==> src/rtl/uart_rx_if.sv <==
// Receive-side byte stream: one byte plus its error flags, moved on a valid/ready handshake.
interface uart_rx_if;
   logic [7:0] rx_data;
   logic       rx_valid;
   logic       rx_ready;
   logic       parity_err;
   logic       frame_err;

   modport master (output rx_data, rx_valid, parity_err, frame_err, input rx_ready);
   modport slave  (input rx_data, rx_valid, parity_err, frame_err, output rx_ready);
endinterface

==> src/rtl/uart_rx.sv <==
// 8-bit UART receiver: start, 8 data LSB first, parity, 1 or 2 stops; mid-bit sampling,
// parity/framing checks, single-entry output register with sticky overrun.
module uart_rx #(
   parameter int BAUD_DIVISOR = 868,
   parameter int HALF_DIV     = BAUD_DIVISOR / 2
) (
   input  logic        clk,
   input  logic        rst,
   input  logic        Rx_en,
   input  logic        Two_stop,
   input  logic        Odd_parity,
   input  logic        Rx_in,
   uart_rx_if.master   rx,
   output logic        overrun,
   output logic        busy
);
   typedef enum logic [2:0] {IDLE, START, DATA, PARITY, STOP1, STOP2, WAIT_HIGH} state_t;

   localparam logic [13:0] TICK_VAL = 14'(BAUD_DIVISOR - 1);
   localparam logic [13:0] HALF_VAL = 14'(HALF_DIV - 1);

   state_t      state, state_n;
   logic [1:0]  sync;
   logic        rx_s;
   logic [13:0] baud_count;
   logic [2:0]  bit_idx;
   logic [7:0]  shift;
   logic        perr, ferr;
   logic        two_stop_r, odd_r;
   logic        tick, complete, ferr_fin, accept;

   assign rx_s   = sync[1];
   assign tick   = (baud_count == TICK_VAL);
   assign accept = rx.rx_valid & rx.rx_ready;
   assign busy   = (state != IDLE);

   always_comb begin
      state_n  = state;
      complete = 1'b0;
      ferr_fin = ferr;
      case (state)
         IDLE:      if (Rx_en && !rx_s) state_n = START;
         START:     if (baud_count == HALF_VAL) state_n = rx_s ? IDLE : DATA;
         DATA:      if (tick && bit_idx == 3'd7) state_n = PARITY;
         PARITY:    if (tick) state_n = STOP1;
         STOP1: if (tick) begin
            ferr_fin = ~rx_s;
            if (two_stop_r) state_n = STOP2;
            else            complete = 1'b1;
         end
         STOP2: if (tick) begin
            ferr_fin = ferr | ~rx_s;
            complete = 1'b1;
         end
         WAIT_HIGH: if (rx_s) state_n = IDLE;
         default:   state_n = IDLE;
      endcase
      // a line still low after a framing error is a break: wait for idle before re-arming
      if (complete) state_n = (ferr_fin && !rx_s) ? WAIT_HIGH : IDLE;
   end

   always_ff @(posedge clk) begin
      if (rst) begin
         state         <= IDLE;
         sync          <= 2'b11;
         baud_count    <= '0;
         bit_idx       <= '0;
         shift         <= '0;
         perr          <= 1'b0;
         ferr          <= 1'b0;
         two_stop_r    <= 1'b0;
         odd_r         <= 1'b0;
         rx.rx_data    <= 8'h00;
         rx.rx_valid   <= 1'b0;
         rx.parity_err <= 1'b0;
         rx.frame_err  <= 1'b0;
         overrun       <= 1'b0;
      end else begin
         sync  <= {sync[0], Rx_in};
         state <= state_n;

         if (state_n != state || tick) baud_count <= '0;
         else                          baud_count <= baud_count + 14'd1;

         if (state == IDLE && state_n == START) begin
            two_stop_r <= Two_stop;
            odd_r      <= Odd_parity;
         end
         if (state == START && state_n == DATA) bit_idx <= '0;

         if (state == DATA && tick) begin
            shift   <= {rx_s, shift[7:1]};
            bit_idx <= bit_idx + 3'd1;
         end
         if (state == PARITY && tick) perr <= ((^shift) ^ rx_s) != odd_r;
         if ((state == STOP1 || state == STOP2) && tick) ferr <= ferr_fin;

         if (complete && (!rx.rx_valid || accept)) begin
            rx.rx_data    <= shift;
            rx.parity_err <= perr;
            rx.frame_err  <= ferr_fin;
            rx.rx_valid   <= 1'b1;
         end else if (accept) begin
            rx.rx_valid   <= 1'b0;
         end

         // set has priority over the handshake clear
         if (complete && rx.rx_valid && !accept) overrun <= 1'b1;
         else if (accept)                        overrun <= 1'b0;
      end
   end
endmodule
==> src/flat_wrapper.sv <==
// flat-port wrapper written by rule: the top's interface ports become plain ports
module uart_rx_flat 
#(
   parameter int BAUD_DIVISOR = 868,
   parameter int HALF_DIV     = BAUD_DIVISOR / 2
)
  (clk, rst, Rx_en, Two_stop, Odd_parity, Rx_in, overrun, busy, rx_rx_data, rx_rx_valid, rx_parity_err, rx_frame_err, rx_rx_ready);
  uart_rx_if rx_i ();
  input  logic clk;
  input  logic rst;
  input  logic Rx_en;
  input  logic Two_stop;
  input  logic Odd_parity;
  input  logic Rx_in;
  output logic overrun;
  output logic busy;
  output wire logic [$bits(rx_i.rx_data)-1:0] rx_rx_data;
  output wire logic [$bits(rx_i.rx_valid)-1:0] rx_rx_valid;
  output wire logic [$bits(rx_i.parity_err)-1:0] rx_parity_err;
  output wire logic [$bits(rx_i.frame_err)-1:0] rx_frame_err;
  input wire logic [$bits(rx_i.rx_ready)-1:0] rx_rx_ready;
  assign rx_rx_data = rx_i.rx_data;
  assign rx_rx_valid = rx_i.rx_valid;
  assign rx_parity_err = rx_i.parity_err;
  assign rx_frame_err = rx_i.frame_err;
  assign rx_i.rx_ready = rx_rx_ready;
  uart_rx #(.BAUD_DIVISOR(BAUD_DIVISOR), .HALF_DIV(HALF_DIV)) u_core (.clk(clk), .rst(rst), .Rx_en(Rx_en), .Two_stop(Two_stop), .Odd_parity(Odd_parity), .Rx_in(Rx_in), .rx(rx_i), .overrun(overrun), .busy(busy));
endmodule
==> config.mk <==
export PLATFORM = asap7
export DESIGN_NAME = uart_rx_flat
export DESIGN_NICKNAME = d
export VERILOG_FILES = /design/src/rtl/uart_rx_if.sv /design/src/rtl/uart_rx.sv /design/src/flat_wrapper.sv
export SDC_FILE = /design/constraint.sdc
export NUM_CORES = 1
export LEC_CHECK = 0
export ABC_CLOCK_PERIOD_IN_PS = 480
export BUFFER_PORTS_ARGS = -buffer_cell BUFx2_ASAP7_75t_R
export CORE_MARGIN = 2.5
export CORE_UTILIZATION = 64
export CORNER = BC
export CTS_CLUSTER_DIAMETER = 25
export DETAILED_ROUTE_END_ITERATION = 10
export PLACE_DENSITY = 0.86
export SKIP_CTS_REPAIR_TIMING = 1
export SLEW_MARGIN = 20
export SYNTH_ARGS = -nofsm -noshare
export SYNTH_HDL_FRONTEND = slang
export SYNTH_SLANG_ARGS = --single-unit
==> constraint.sdc <==
# times in ps, capacitances in fF
create_clock -name clk -period 480 [get_ports clk]
set_input_delay 96 -clock clk [delete_from_list [all_inputs] [get_ports clk]]
set_output_delay 96 -clock clk [all_outputs]
set_load 0.5 [all_outputs]
==> Yosys cells after proc, flatten, opt, wreduce, memory -nomap -nowiden <==
Cells that the tools add are included.
Widths: inputs -> output; s select.
{ "totals": {"reg_bits": 46, "elab_cells": 80} }
{ "classes": {"n_addsub": 2, "n_eq_ne": 13, "mux": 23, "n_bitwise": 4, "reduce_logical": 24} }
{ "op_table": {"columns": ["cell", "count"], "rows": [
  ["$mux 3", 11],
  ["$pmux 3 s7", 1],
  ["$add 14x1->14 const B", 1],
  ["$eq 14x10->1 const B", 1],
  ["$eq 14x9->1 const B", 1],
  ["$eq 3x3->1 const B", 4],
  ["$logic_and 1x1->1", 11],
  ["$eq 3x2->1 const B", 3],
  ["$mux 1", 8],
  ["$reduce_xor 8->1", 1],
  ["$eq 3x1->1 const B", 2],
  ["$reduce_bool 2->1", 3],
  ["$pmux 1 s2", 2],
  ["$add 3x1->3 const B", 1],
  ["$logic_not 1->1", 3],
  ["$logic_not 3->1", 1],
  ["$logic_or 1x1->1", 3],
  ["$ne 3x3->1", 1],
  ["$reduce_bool 3->1", 1],
  ["$mux 2", 1],
  ["$reduce_or 2->1", 1],
  ["$and 1x1->1", 1],
  ["$ne 1x1->1", 1],
  ["$not 1->1", 1],
  ["other kinds (2)", 2]
]} }

==> Depth between registers and ports, before layout <==
Gate-level depths: netlist of the first run.
{ "depth": {"depth_word": 11, "depth_mapped": 10} }

==> Least setup slack after synthesis of the first run <==
OpenSTA, ideal clock, no wires.
{ "synth_path": {"kind": "register to register", "from": "reg u_core.baud_count[1]", "to": "reg u_core.baud_count[13]", "setup_time_ps": 15.4, "arrival_time_ps": 253.4, "t_required_ps": 464.6, "setup_slack_ps": 211.3, "stages_incl_launch_ff": 8, "n_path_buf": 0, "cell_sequence": "DFFHQNx1 -> OR5x1 -> OR3x2 -> OR3x2 -> OR3x2 -> OR3x1 -> XOR2x2 -> AND4x2"} }
{ "synth_via": {"elab_chain_cells": 9, "word_cells_on_any_way": 21} }
{ "synth_rtl": {"columns": ["element", "line_no", "source"], "rows": [
  ["start: declaration", "uart_rx.sv:25", "logic [13:0] baud_count;"],
  ["start signal: assignment", "uart_rx.sv:83", "else baud_count <= baud_count + 14'd1;"],
  ["$eq 14x10->1", "uart_rx.sv:33", "assign tick = (baud_count == TICK_VAL);"],
  ["$mux 1, on equally long branches", "uart_rx.sv:51, uart_rx.sv:46", null],
  ["$pmux 1 s2", "uart_rx.sv:41", "case (state)"],
  ["$logic_and 1x1->1", "uart_rx.sv:59", "if (complete) state_n = (ferr_fin && !rx_s) ? WAIT_HIGH : IDLE;"],
  ["$mux 3 (2 in series)", "uart_rx.sv:59", null],
  ["$ne 3x3->1", "uart_rx.sv:82", "if (state_n != state || tick) baud_count <= '0;"],
  ["$logic_or 1x1->1", "uart_rx.sv:82", null],
  ["$reduce_or 2->1 (no source line)", null, null]
]} }
Several ways; a longest one is shown, not always the timed one.
A chain may end at the register's enable or synchronous reset.

==> Worst setup path after layout of the first run <==
Ends and elaborated chain as after synthesis.

==> results.ini, run 1 <==
[run_status]
status = complete, no violations

[power]
ir_worst_vdd_mv = 2.024
powerDensity_mw_per_mm2 = 7537
seqPwrFrac = 0.546
p_leak_nw = 23.29
p_sw_uw = 58.13
p_comb_frac = 0.052
power.internal_uw = 213.4
clkPwrFrac = 0.403
swShare = 0.2141

[layout]
fin_cells = 314
final_common_cell = DFFHQNx1
n_antenna_cell = 0
area_delta_synth_final_pct = 8.712
drive_above_1_share = 0.3182
final_cell_mix = 46 x DFFHQNx1, 33 x INVx1, 31 x NAND2x1, 24 x BUFx2, 19 x OA211x2
fin_util = 0.7488
stdcell_area_um2 = 36.03
layout.nets = 270

[clock_network]
clock-sinks = 46
clk_path_buf_depth = 2
path_clk_slew_ps = 31
htree_levels = 2
root_buffer = BUFx2
numCtsBuffers = 5
worstSkewPairLatency_ps = 41
cts_tree = done

[die]
dieArea_um2 = 148.7
ios = 20
start_util = 0.6888
fp.dieW_um = 12.20
dieHeight_um = 12.20
core-area_um2 = 48.11
row_count = 25

[global_routing]
gr-total-overflow = 0
grt_start_max_net_pins = 30
track_usage = 0.04393
grt_first_pass_wirelength_um = 882
grt_pass1_vias = 1932

[timing]
rsz0062_at_grt = false
setup_viol = 0
drv_slew = 0
worst_slew_pin_slew_ps = 126.4
fmax_mhz = 3620
fin_crit_ps = 276.3
hold_ws_ps = 32.10
setup_tns_ps = 0
finalHoldViolCount = 0
slew_headroom = 0.6050
finalCritPeriodShare = 0.5755
finalClockSkew_ps = 3.568

[detailed_routing]
dr.pass1.iters = 4
drt_iter0_drc = 67
vias = 2158
routedWlPerCell_um = 1.685
ant_nets = 0
drcViolationCount = 0
drt-total-wl_um = 529
drt-vias-per-instance = 6.873

[worst_setup_path]
worstPathMaxFanout = 7
start_kind = flop
arrival_ps = 312
crit_required_ps = 515
crit_start = u_core.baud_count[1]$_SDFF_PP0_
end_kind = flop
worst-setup-path-type = flop to flop
r2r-start = u_core.baud_count[1]$_SDFF_PP0_

[min_path]
min_path_type = flop to flop
worstHoldStart = u_core.sync[0]$_SDFF_PP1_

[placement]
placed_area_um2 = 34.88
hpwl_um = 393
routabilityCongestion = 0.5166
dp.cells = 306
portBuffers = 19

[yosys]
synthFlopType = DFFHQNx1
ys_seq_area_frac = 0.4048
yosysWarnings = 1
postSynthCellCount = 251
ys_types = 30
synth_nets = 258
synthArstFlopShare = 0
syn-cell-area_um2 = 33.14
synth_seq_cells = 46
syn_avg_cell_area_um2 = 0.1320

[job]
maxCapViolCount = 0

-- worst max-delay path, stage by stage, from the launching register on --
cell	delay (ps)
DFFHQNx1	56
OR5x1	45
OR3x2	32
OR3x2	30
OR3x2	30
OR3x1	25
XOR2x2	25
AND4x2	25
-- cell families after synthesis --
family / Yosys count / synth area share
and+or+nand+nor: 98 / 0.2868
buffers and inverters: 47 / 0.07699
AOI/OAI and AO/OA: 46 / 0.1637
DFF: 46 / 0.4048
xor gates and xnor gates: 14 / 0.06775
-- area by class of cell --
class / count / area, um^2
well taps: 50 / 1.458
fillers: 270 / 12.09
clock buffers: 8 / 1.152
inverters: 33 / 1.443
multi-input cells: 158 / 17.18
flip-flops and latches: 46 / 13.41
repair buffers: 19 / 1.385
-- power groups by stage --
stage / Combinational [mW] / Clock [mW] / Sequential, mW
6_report: 0.0140 / 0.109 / 0.148
3_5_place_dp: 0.0139 / 0 / 0.154
2_1_floorplan: 0.0145 / 0 / 0.153
4_1_cts: 0.0140 / 0.110 / 0.148
5_1_grt: 0.0146 / 0.114 / 0.148
3_3_place_gp: 0.0139 / 0 / 0.154
-- synth_stat cells (2+ instances only) --
library cell   n  area share
DFFHQNx1      46        0.40
INVx1         33       0.044
NAND2x1       31       0.082
OA211x2       19       0.067
AND4x1        12       0.037
BUFx2         12       0.026
OR3x1         11       0.029
XNOR2x2       11       0.053
AND5x1        10       0.035
NOR2x1         8       0.021
OA21x2         8       0.025
OR2x2          6       0.016
AOI21x1        5       0.018
OAI21x1        5       0.018
AND2x2         4       0.011
AO21x1         4       0.011
AND3x1         3      0.0079
NOR3x1         3       0.015
OR3x2          3      0.0092
OR4x1          3      0.0092
XOR2x2         3       0.015
AOI211x1       2       0.011
OR5x1          2      0.0070
-- final timing paths --
path,to,slack (ps),depth (start not counted)
worst max-delay path,u_core.baud_count[13]$_SDFF_PP0_,204,7
worst min-delay path,u_core.sync[1]$_SDFF_PP1_,32,1
worst max register to register,u_core.baud_count[13]$_SDFF_PP0_,204,7
worst min register to register,u_core.sync[1]$_SDFF_PP1_,32,1
-- registers in the layout (all words and copies together), names as in the netlist --
signal	flops
u_core.two_stop_r	1
u_core.baud_count	14
u_core.perr	1
u_core.rx.rx_data	8
u_core.rx.rx_valid	1
u_core.sync	2
u_core.rx.frame_err	1
u_core.overrun	1
u_core.bit_idx	3
u_core.shift	8
u_core.odd_r	1
u_core.ferr	1
u_core.rx.parity_err	1
u_core.state	3
-- layer usage --
metal | wire [um] | track usage | vias to the layer above | share of wire
M5 | 6 | 0.008139 | 0 | 0.011
M1 | - | - | 890 | -
M6 | 0 | 0 | 0 | 0
M3 | 233 | 0.07663 | 129 | 0.44
M2 | 226 | 0.1100 | 1126 | 0.43
M7 | 0 | 0 | - | 0
M4 | 63 | 0.01888 | 13 | 0.12
-- stage by stage --
stage | worst slack (ps) | total power [mW]
floorplan | 211.3 | 0.1672
global placement | 206.1 | 0.1678
detailed placement | 203.2 | 0.1678
CTS | 205.0 | 0.2720
global route | 197.6 | 0.2770
finish | 203.7 | 0.2716
No activity file was read; power rests on OpenSTA's default activity.
==> inputs of run 2 (changes only) <==
--- a/config.mk
+++ b/config.mk
@@ -5,14 +5,14 @@
 export SDC_FILE = /design/constraint.sdc
 export NUM_CORES = 1
 export LEC_CHECK = 0
-export ABC_CLOCK_PERIOD_IN_PS = 480
+export ABC_CLOCK_PERIOD_IN_PS = 230
 export BUFFER_PORTS_ARGS = -buffer_cell BUFx2_ASAP7_75t_R
 export CORE_MARGIN = 2.5
-export CORE_UTILIZATION = 64
+export CORE_UTILIZATION = 54
 export CORNER = BC
 export CTS_CLUSTER_DIAMETER = 25
 export DETAILED_ROUTE_END_ITERATION = 10
-export PLACE_DENSITY = 0.86
+export PLACE_DENSITY = 0.78
 export SKIP_CTS_REPAIR_TIMING = 1
 export SLEW_MARGIN = 20
 export SYNTH_ARGS = -nofsm -noshare
==> constraint.sdc (replaced) <==
# times in ps, capacitances in fF
create_clock -name clk -period 230 [get_ports clk]
set_input_delay 46 -clock clk [delete_from_list [all_inputs] [get_ports clk]]
set_output_delay 46 -clock clk [all_outputs]
set_load 0.5 [all_outputs]
==> results.ini, run 2 (same netlist as run 1, synthesis figures left out) <==
[run_status]
status = complete, but fails checks
failed_checks = setup timing

[timing]
fin_crit_ps = 238.7  ; -37.52 ps
fmax_mhz = 4189  ; +16%
finalCritPeriodShare = 1.038  ; +0.4625
layout_setup_ws_ps = -8.745  ; -212.5 ps
drv_slew = 0  ; unchanged
setup_tns_ps = -37.82  ; -37.82 ps
rsz0062_at_grt = true
finalClockSkew_ps = 4.048  ; +0.4802 ps
hold_ws_ps = 14.95  ; -17.15 ps
setup_viol = 9  ; +9
finalHoldViolCount = 0  ; unchanged
worst_slew_pin_slew_ps = 72.28  ; -54.14 ps
slew_headroom = 0.7741  ; +0.1692

[worst_setup_path]
crit_start = u_core.baud_count[1]$_SDFF_PP0_
path_cells = OR5x1 > OR3x2 > OR3x2 > OR3x2 > OR3x1 > XOR2x2 > AND4x2
reg2reg_slack_ps = -9  ; -212 ps
reg2regPathDepth = 7  ; unchanged
cp_slowest_cell = DFFHQNx2
crit_path_frequent_cell = OR3x2
worst-setup-path-type = flop to flop
crit_cells = 7  ; unchanged
r2r-end = u_core.baud_count[13]$_SDFF_PP0_
crit_path_end = u_core.baud_count[13]$_SDFF_PP0_
arrival_ps = 270  ; -41 ps
worstPathMaxFanout = 2  ; -5
start_kind = flop
crit_required_ps = 262  ; -254 ps
end_kind = flop
cp_top_family = simple AND/OR/NAND/NOR gates
r2r-start = u_core.baud_count[1]$_SDFF_PP0_
slowest_delay_ps = 46  ; -10 ps
critPathBufInv = 0  ; unchanged

[die]
dieArea_um2 = 164.7  ; +11%
ios = 20  ; unchanged
fp.dieW_um = 12.83  ; +5.2%
dieHeight_um = 12.83  ; +5.2%
core-area_um2 = 58.79  ; +22%
start_util = 0.5637  ; -0.1251
row_count = 28  ; +12%

[detailed_routing]
drt_iter0_drc = 57  ; -15%
drt-total-wl_um = 598  ; +13%
routedWlPerCell_um = 1.661  ; -1.4%
drt-vias-per-instance = 6.678  ; -2.8%
vias = 2404  ; +11%
ant_nets = 0  ; unchanged
drcViolationCount = 0  ; unchanged
dr.pass1.iters = 4  ; unchanged

[layout]
final_cell_mix = 45 x DFFHQNx1, 37 x BUFx3, 32 x INVx1, 31 x NAND2x1, 24 x BUFx2
final_common_cell = DFFHQNx1
fin_util = 0.6746  ; -0.07419
top_register = u_core.baud_count
fillers = 295  ; +9.3%
top_regs = u_core.baud_count x14, u_core.rx.rx_data x8, u_core.shift x8
largest_reg_flops = 14  ; unchanged
area_delta_synth_final_pct = 19.67
fin_cells = 360  ; +15%
layout.nets = 310  ; +15%
n_antenna_cell = 0  ; unchanged
drive_above_1_share = 0.4276  ; +0.1094

[clock_network]
path_clk_slew_ps = 30  ; about the same
numCtsBuffers = 5  ; unchanged
root_buffer = BUFx2
htree_levels = 2  ; unchanged
clk_path_buf_depth = 2  ; unchanged
clock-sinks = 46  ; unchanged
worstSkewPairLatency_ps = 41  ; about the same
cts_tree = done

[placement]
portBuffers = 19  ; unchanged
routabilityCongestion = 0.5352  ; +3.6%
hpwl_um = 448.2  ; +14%
dp.cells = 347  ; +13%

[job]
maxCapViolCount = 0  ; unchanged

[power]
p_comb_frac = 0.084  ; +0.032
p_leak_nw = 28.97  ; +24%
swShare = 0.2355  ; +0.02139
ir_worst_vdd_mv = 3.271  ; +62%
seqPwrFrac = 0.606  ; +0.060
p_sw_uw = 118.9  ; +100%
power.internal_uw = 385.9  ; +81%
clkPwrFrac = 0.310  ; -0.093
powerDensity_mw_per_mm2 = 12730  ; +69%

[global_routing]
grt_first_pass_wirelength_um = 971  ; +10%
grt_pass1_vias = 2149  ; +11%
grt_start_max_net_pins = 29  ; -3.3%
track_usage = 0.04391  ; about the same
gr-total-overflow = 0  ; unchanged

[min_path]
min_path_type = input pin to flop

## run 2: cell count changes in the layout (fill, tap and decap cells not counted), sizes merged
cell | before | now
BUF | 27 | 66
NOR2 | 8 | 9
## run 2: metrics by stage
stage / total power, mW / area [um^2] / worst slack, ps
global placement: 0.3587 / 38.24 / -4.142
CTS: 0.5040 / 38.96 / -7.545
finish: 0.5048 / 39.66 / -8.745
floorplan: 0.3494 / 33.32 / -33.98
detailed placement: 0.3592 / 38.24 / -6.137
global route: 0.5169 / 39.66 / -13.24
## run 2: worst reg2reg max path, stage by stage, from the launching register on
cell,delay (ps)
DFFHQNx2,46
OR5x1,36
OR3x2,26
OR3x2,24
OR3x2,25
OR3x1,23
XOR2x2,25
AND4x2,25
## run 2: area by class of cell
cell class                      count  area, um^2  share of cell area
Multi-Input combinational cell    159       17.51              0.4415
Timing Repair Buffer               58       4.913              0.1239
Sequential cell                    46       13.43              0.3386
Tap cell                           56       1.633             0.04118
Clock buffer                        8      0.7144             0.01801
Inverter                           33       1.458             0.03676
## run 2: layer usage
layer,wire [um],vias to the layer above,part of all wire,global-route usage
M1,-,971,-,-
M2,256,1297,0.43,0.1051
M3,284,121,0.47,0.08292
M4,46,15,0.077,0.01476
M5,11,0,0.018,0.009862
M6,0,0,0,0
M7,0,-,0,0
## run 2: worst min-delay path by stage
stage                                   start                           to  slack (ps)  cells past startpoint
floorplan           u_core.sync[0]$_SDFF_PP1_    u_core.sync[1]$_SDFF_PP1_          30                      1
global placement    u_core.sync[0]$_SDFF_PP1_    u_core.sync[1]$_SDFF_PP1_          31                      1
detailed placement  u_core.sync[0]$_SDFF_PP1_    u_core.sync[1]$_SDFF_PP1_          31                      1
CTS                               rx_rx_ready  u_core.overrun$_SDFFE_PP0P_          15                      2
global route                            Rx_in    u_core.sync[0]$_SDFF_PP1_          13                      2
finish                            rx_rx_ready  u_core.overrun$_SDFFE_PP0P_          15                      2
## run 2: power groups by stage
| stage | clock [mW] | sequential, mW | combinational [mW] |
|---|---|---|---|
| 6_report | 0.157 | 0.306 | 0.0424 |
| 5_1_grt | 0.166 | 0.306 | 0.0443 |
| 4_1_cts | 0.157 | 0.306 | 0.0414 |
| 3_5_place_dp | 0 | 0.318 | 0.0413 |
| 3_3_place_gp | 0 | 0.318 | 0.0408 |
| 2_1_floorplan | 0 | 0.319 | 0.0306 |
==> inputs of run 3 (changes only) <==
--- a/config.mk
+++ b/config.mk
@@ -8,11 +8,11 @@
 export ABC_CLOCK_PERIOD_IN_PS = 230
 export BUFFER_PORTS_ARGS = -buffer_cell BUFx2_ASAP7_75t_R
 export CORE_MARGIN = 2.5
-export CORE_UTILIZATION = 54
+export CORE_UTILIZATION = 50
 export CORNER = BC
 export CTS_CLUSTER_DIAMETER = 25
 export DETAILED_ROUTE_END_ITERATION = 10
-export PLACE_DENSITY = 0.78
+export PLACE_DENSITY = 0.73
 export SKIP_CTS_REPAIR_TIMING = 1
 export SLEW_MARGIN = 20
 export SYNTH_ARGS = -nofsm -noshare
==> results.ini, run 3 (same netlist as run 1, synthesis figures left out) <==
[die]
core-area_um2 = 63.42  ; +7.9%
dieArea_um2 = 172.7  ; +4.9%
dieHeight_um = 13.14  ; +2.4%
ios = 20  ; unchanged
fp.dieW_um = 13.14  ; +2.4%
start_util = 0.5225  ; -0.04121
row_count = 29  ; +3.6%

[job]
maxCapViolCount = 0  ; unchanged

[layout]
layout.nets = 311  ; +0.32%
largest_reg_flops = 14  ; unchanged
n_antenna_cell = 0  ; unchanged
fin_util = 0.6262  ; -0.04840
top_regs = u_core.baud_count x14, u_core.rx.rx_data x8, u_core.shift x8
drive_above_1_share = 0.4276  ; unchanged
stdcell_area_um2 = 39.72  ; +0.15%
final_common_cell = DFFHQNx1
fillers = 329  ; +12%
area_delta_synth_final_pct = 19.84
fin_cells = 362  ; +0.56%
final_cell_mix = 44 x DFFHQNx1, 38 x BUFx3, 33 x INVx1, 30 x NAND2x1, 24 x BUFx2
top_register = u_core.baud_count

[detailed_routing]
wirelength_m2_um = 276  ; +7.8%
drt_iter0_drc = 93  ; +63%
ant_nets = 0  ; unchanged
routedWlPerCell_um = 1.630  ; -1.9%
wl_m3_um = 266  ; -6.3%
drcViolationCount = 0  ; unchanged
drt-total-wl_um = 590  ; -1.3%
dr_wl_m4_um = 39  ; -15%
drt-vias-per-instance = 6.417  ; -3.9%
dr.pass1.iters = 4  ; unchanged
vias = 2323  ; -3.4%

[global_routing]
gr-total-overflow = 0  ; unchanged
grt_pass1_vias = 2122  ; -1.3%
grt_first_pass_wirelength_um = 967  ; -0.41%
grt_start_max_net_pins = 29  ; unchanged
track_usage = 0.04104  ; -0.002861

[worst_setup_path]
slowest_delay_ps = 46  ; about the same
cp_slowest_cell = DFFHQNx2
start_kind = flop
worst-setup-path-type = flop to flop
end_kind = flop
arrival_ps = 270  ; about the same
crit_required_ps = 263  ; about the same
path_cells = OR5x1 > OR3x2 > OR3x2 > OR3x2 > OR3x1 > XOR2x2 > AND4x2
crit_path_frequent_cell = OR3x2
worstPathMaxFanout = 2  ; unchanged

[timing]
drv_slew = 0  ; unchanged
fin_crit_ps = 237.2  ; -1.553 ps
setup_viol = 6  ; -3
finalHoldViolCount = 0  ; unchanged
finalCritPeriodShare = 1.031  ; -0.006751
worst_slew_pin_slew_ps = 55.48  ; -16.79 ps
finalClockSkew_ps = 3.680  ; -0.3681 ps
slew_headroom = 0.8266  ; +0.05248
rsz0062_at_grt = true
layout_setup_ws_ps = -7.192  ; +1.553 ps
fmax_mhz = 4216  ; +0.65%

[clock_network]
clk_path_buf_depth = 2  ; unchanged
numCtsBuffers = 5  ; unchanged
cts_tree = done
root_buffer = BUFx2
htree_levels = 2  ; unchanged
clock-sinks = 46  ; unchanged
worstSkewPairLatency_ps = 41  ; about the same
path_clk_slew_ps = 29  ; about the same

[run_status]
failed_checks = setup timing
status = complete, but fails checks

[placement]
routabilityCongestion = 0.5247  ; -2.0%
portBuffers = 19  ; unchanged
pre_cts_ws_ps = -6.689  ; -0.5517 ps
placed_area_um2 = 38.53  ; +0.76%
dp.cells = 351  ; +1.2%
hpwl_um = 446.2  ; -0.45%

[power]
power.total_uw = 488.3  ; -3.3%
powerDensity_mw_per_mm2 = 12290  ; -3.4%
p_leak_nw = 28.73  ; -0.81%
ir_worst_vdd_mv = 4.153  ; +27%

[min_path]
min_path_type = input pin to flop

run 3: path summary, 6_finish.rpt:
kind                                                          to  cells past startpoint  slack, ps                            start
worst max register to register  u_core.baud_count[13]$_SDFF_PP0_                      7         -7  u_core.baud_count[1]$_SDFF_PP0_
worst max-delay path            u_core.baud_count[13]$_SDFF_PP0_                      7         -7  u_core.baud_count[1]$_SDFF_PP0_
worst min-delay path                 u_core.overrun$_SDFFE_PP0P_                      2         16                      rx_rx_ready
worst min register to register         u_core.sync[1]$_SDFF_PP1_                      1         32        u_core.sync[0]$_SDFF_PP1_
run 3: routing by layer:
layer | track usage | vias up | part of all wire
M2 | 0.1029 | 1254 | 0.47
M1 | - | 972 | -
M6 | 0 | 0 | 0
M7 | 0 | - | 0
M5 | 0.007569 | 0 | 0.014
M3 | 0.07436 | 83 | 0.45
M4 | 0.01374 | 14 | 0.066
run 3: report_power, final:
group,internal [mW],switching [mW]
Combinational,0.0229,0.0215
Clock,0.0426,0.0954
Sequential,0.304,0.00188
Total,0.369,0.119
run 3: layout make-up:
class	count	area, um^2	share of cell area
well taps	58	1.691	0.04258
clock inverters	1	0.07290	0.001836
repair buffers	59	5.001	0.1259
multi-input cells	159	17.58	0.4427
inverters	33	1.443	0.03634
clock buffers	6	0.4811	0.01211
flip-flops and latches	46	13.44	0.3385
run 3: through the flow:
step                TNS [ps]  hold slack (ps)
finish                -19.42            16.12
global route          -64.85            14.44
CTS                   -31.10            15.60
detailed placement    -21.11            31.12
global placement      -7.758            30.59
floorplan             -81.43            30.38
run 3: worst max-delay path, delay by kind of cell (launching register included):
family / cells / cell delay, ps
AND/OR/NAND/NOR: 6 / 159
flip-flops: 1 / 46
XOR/XNOR: 1 / 25
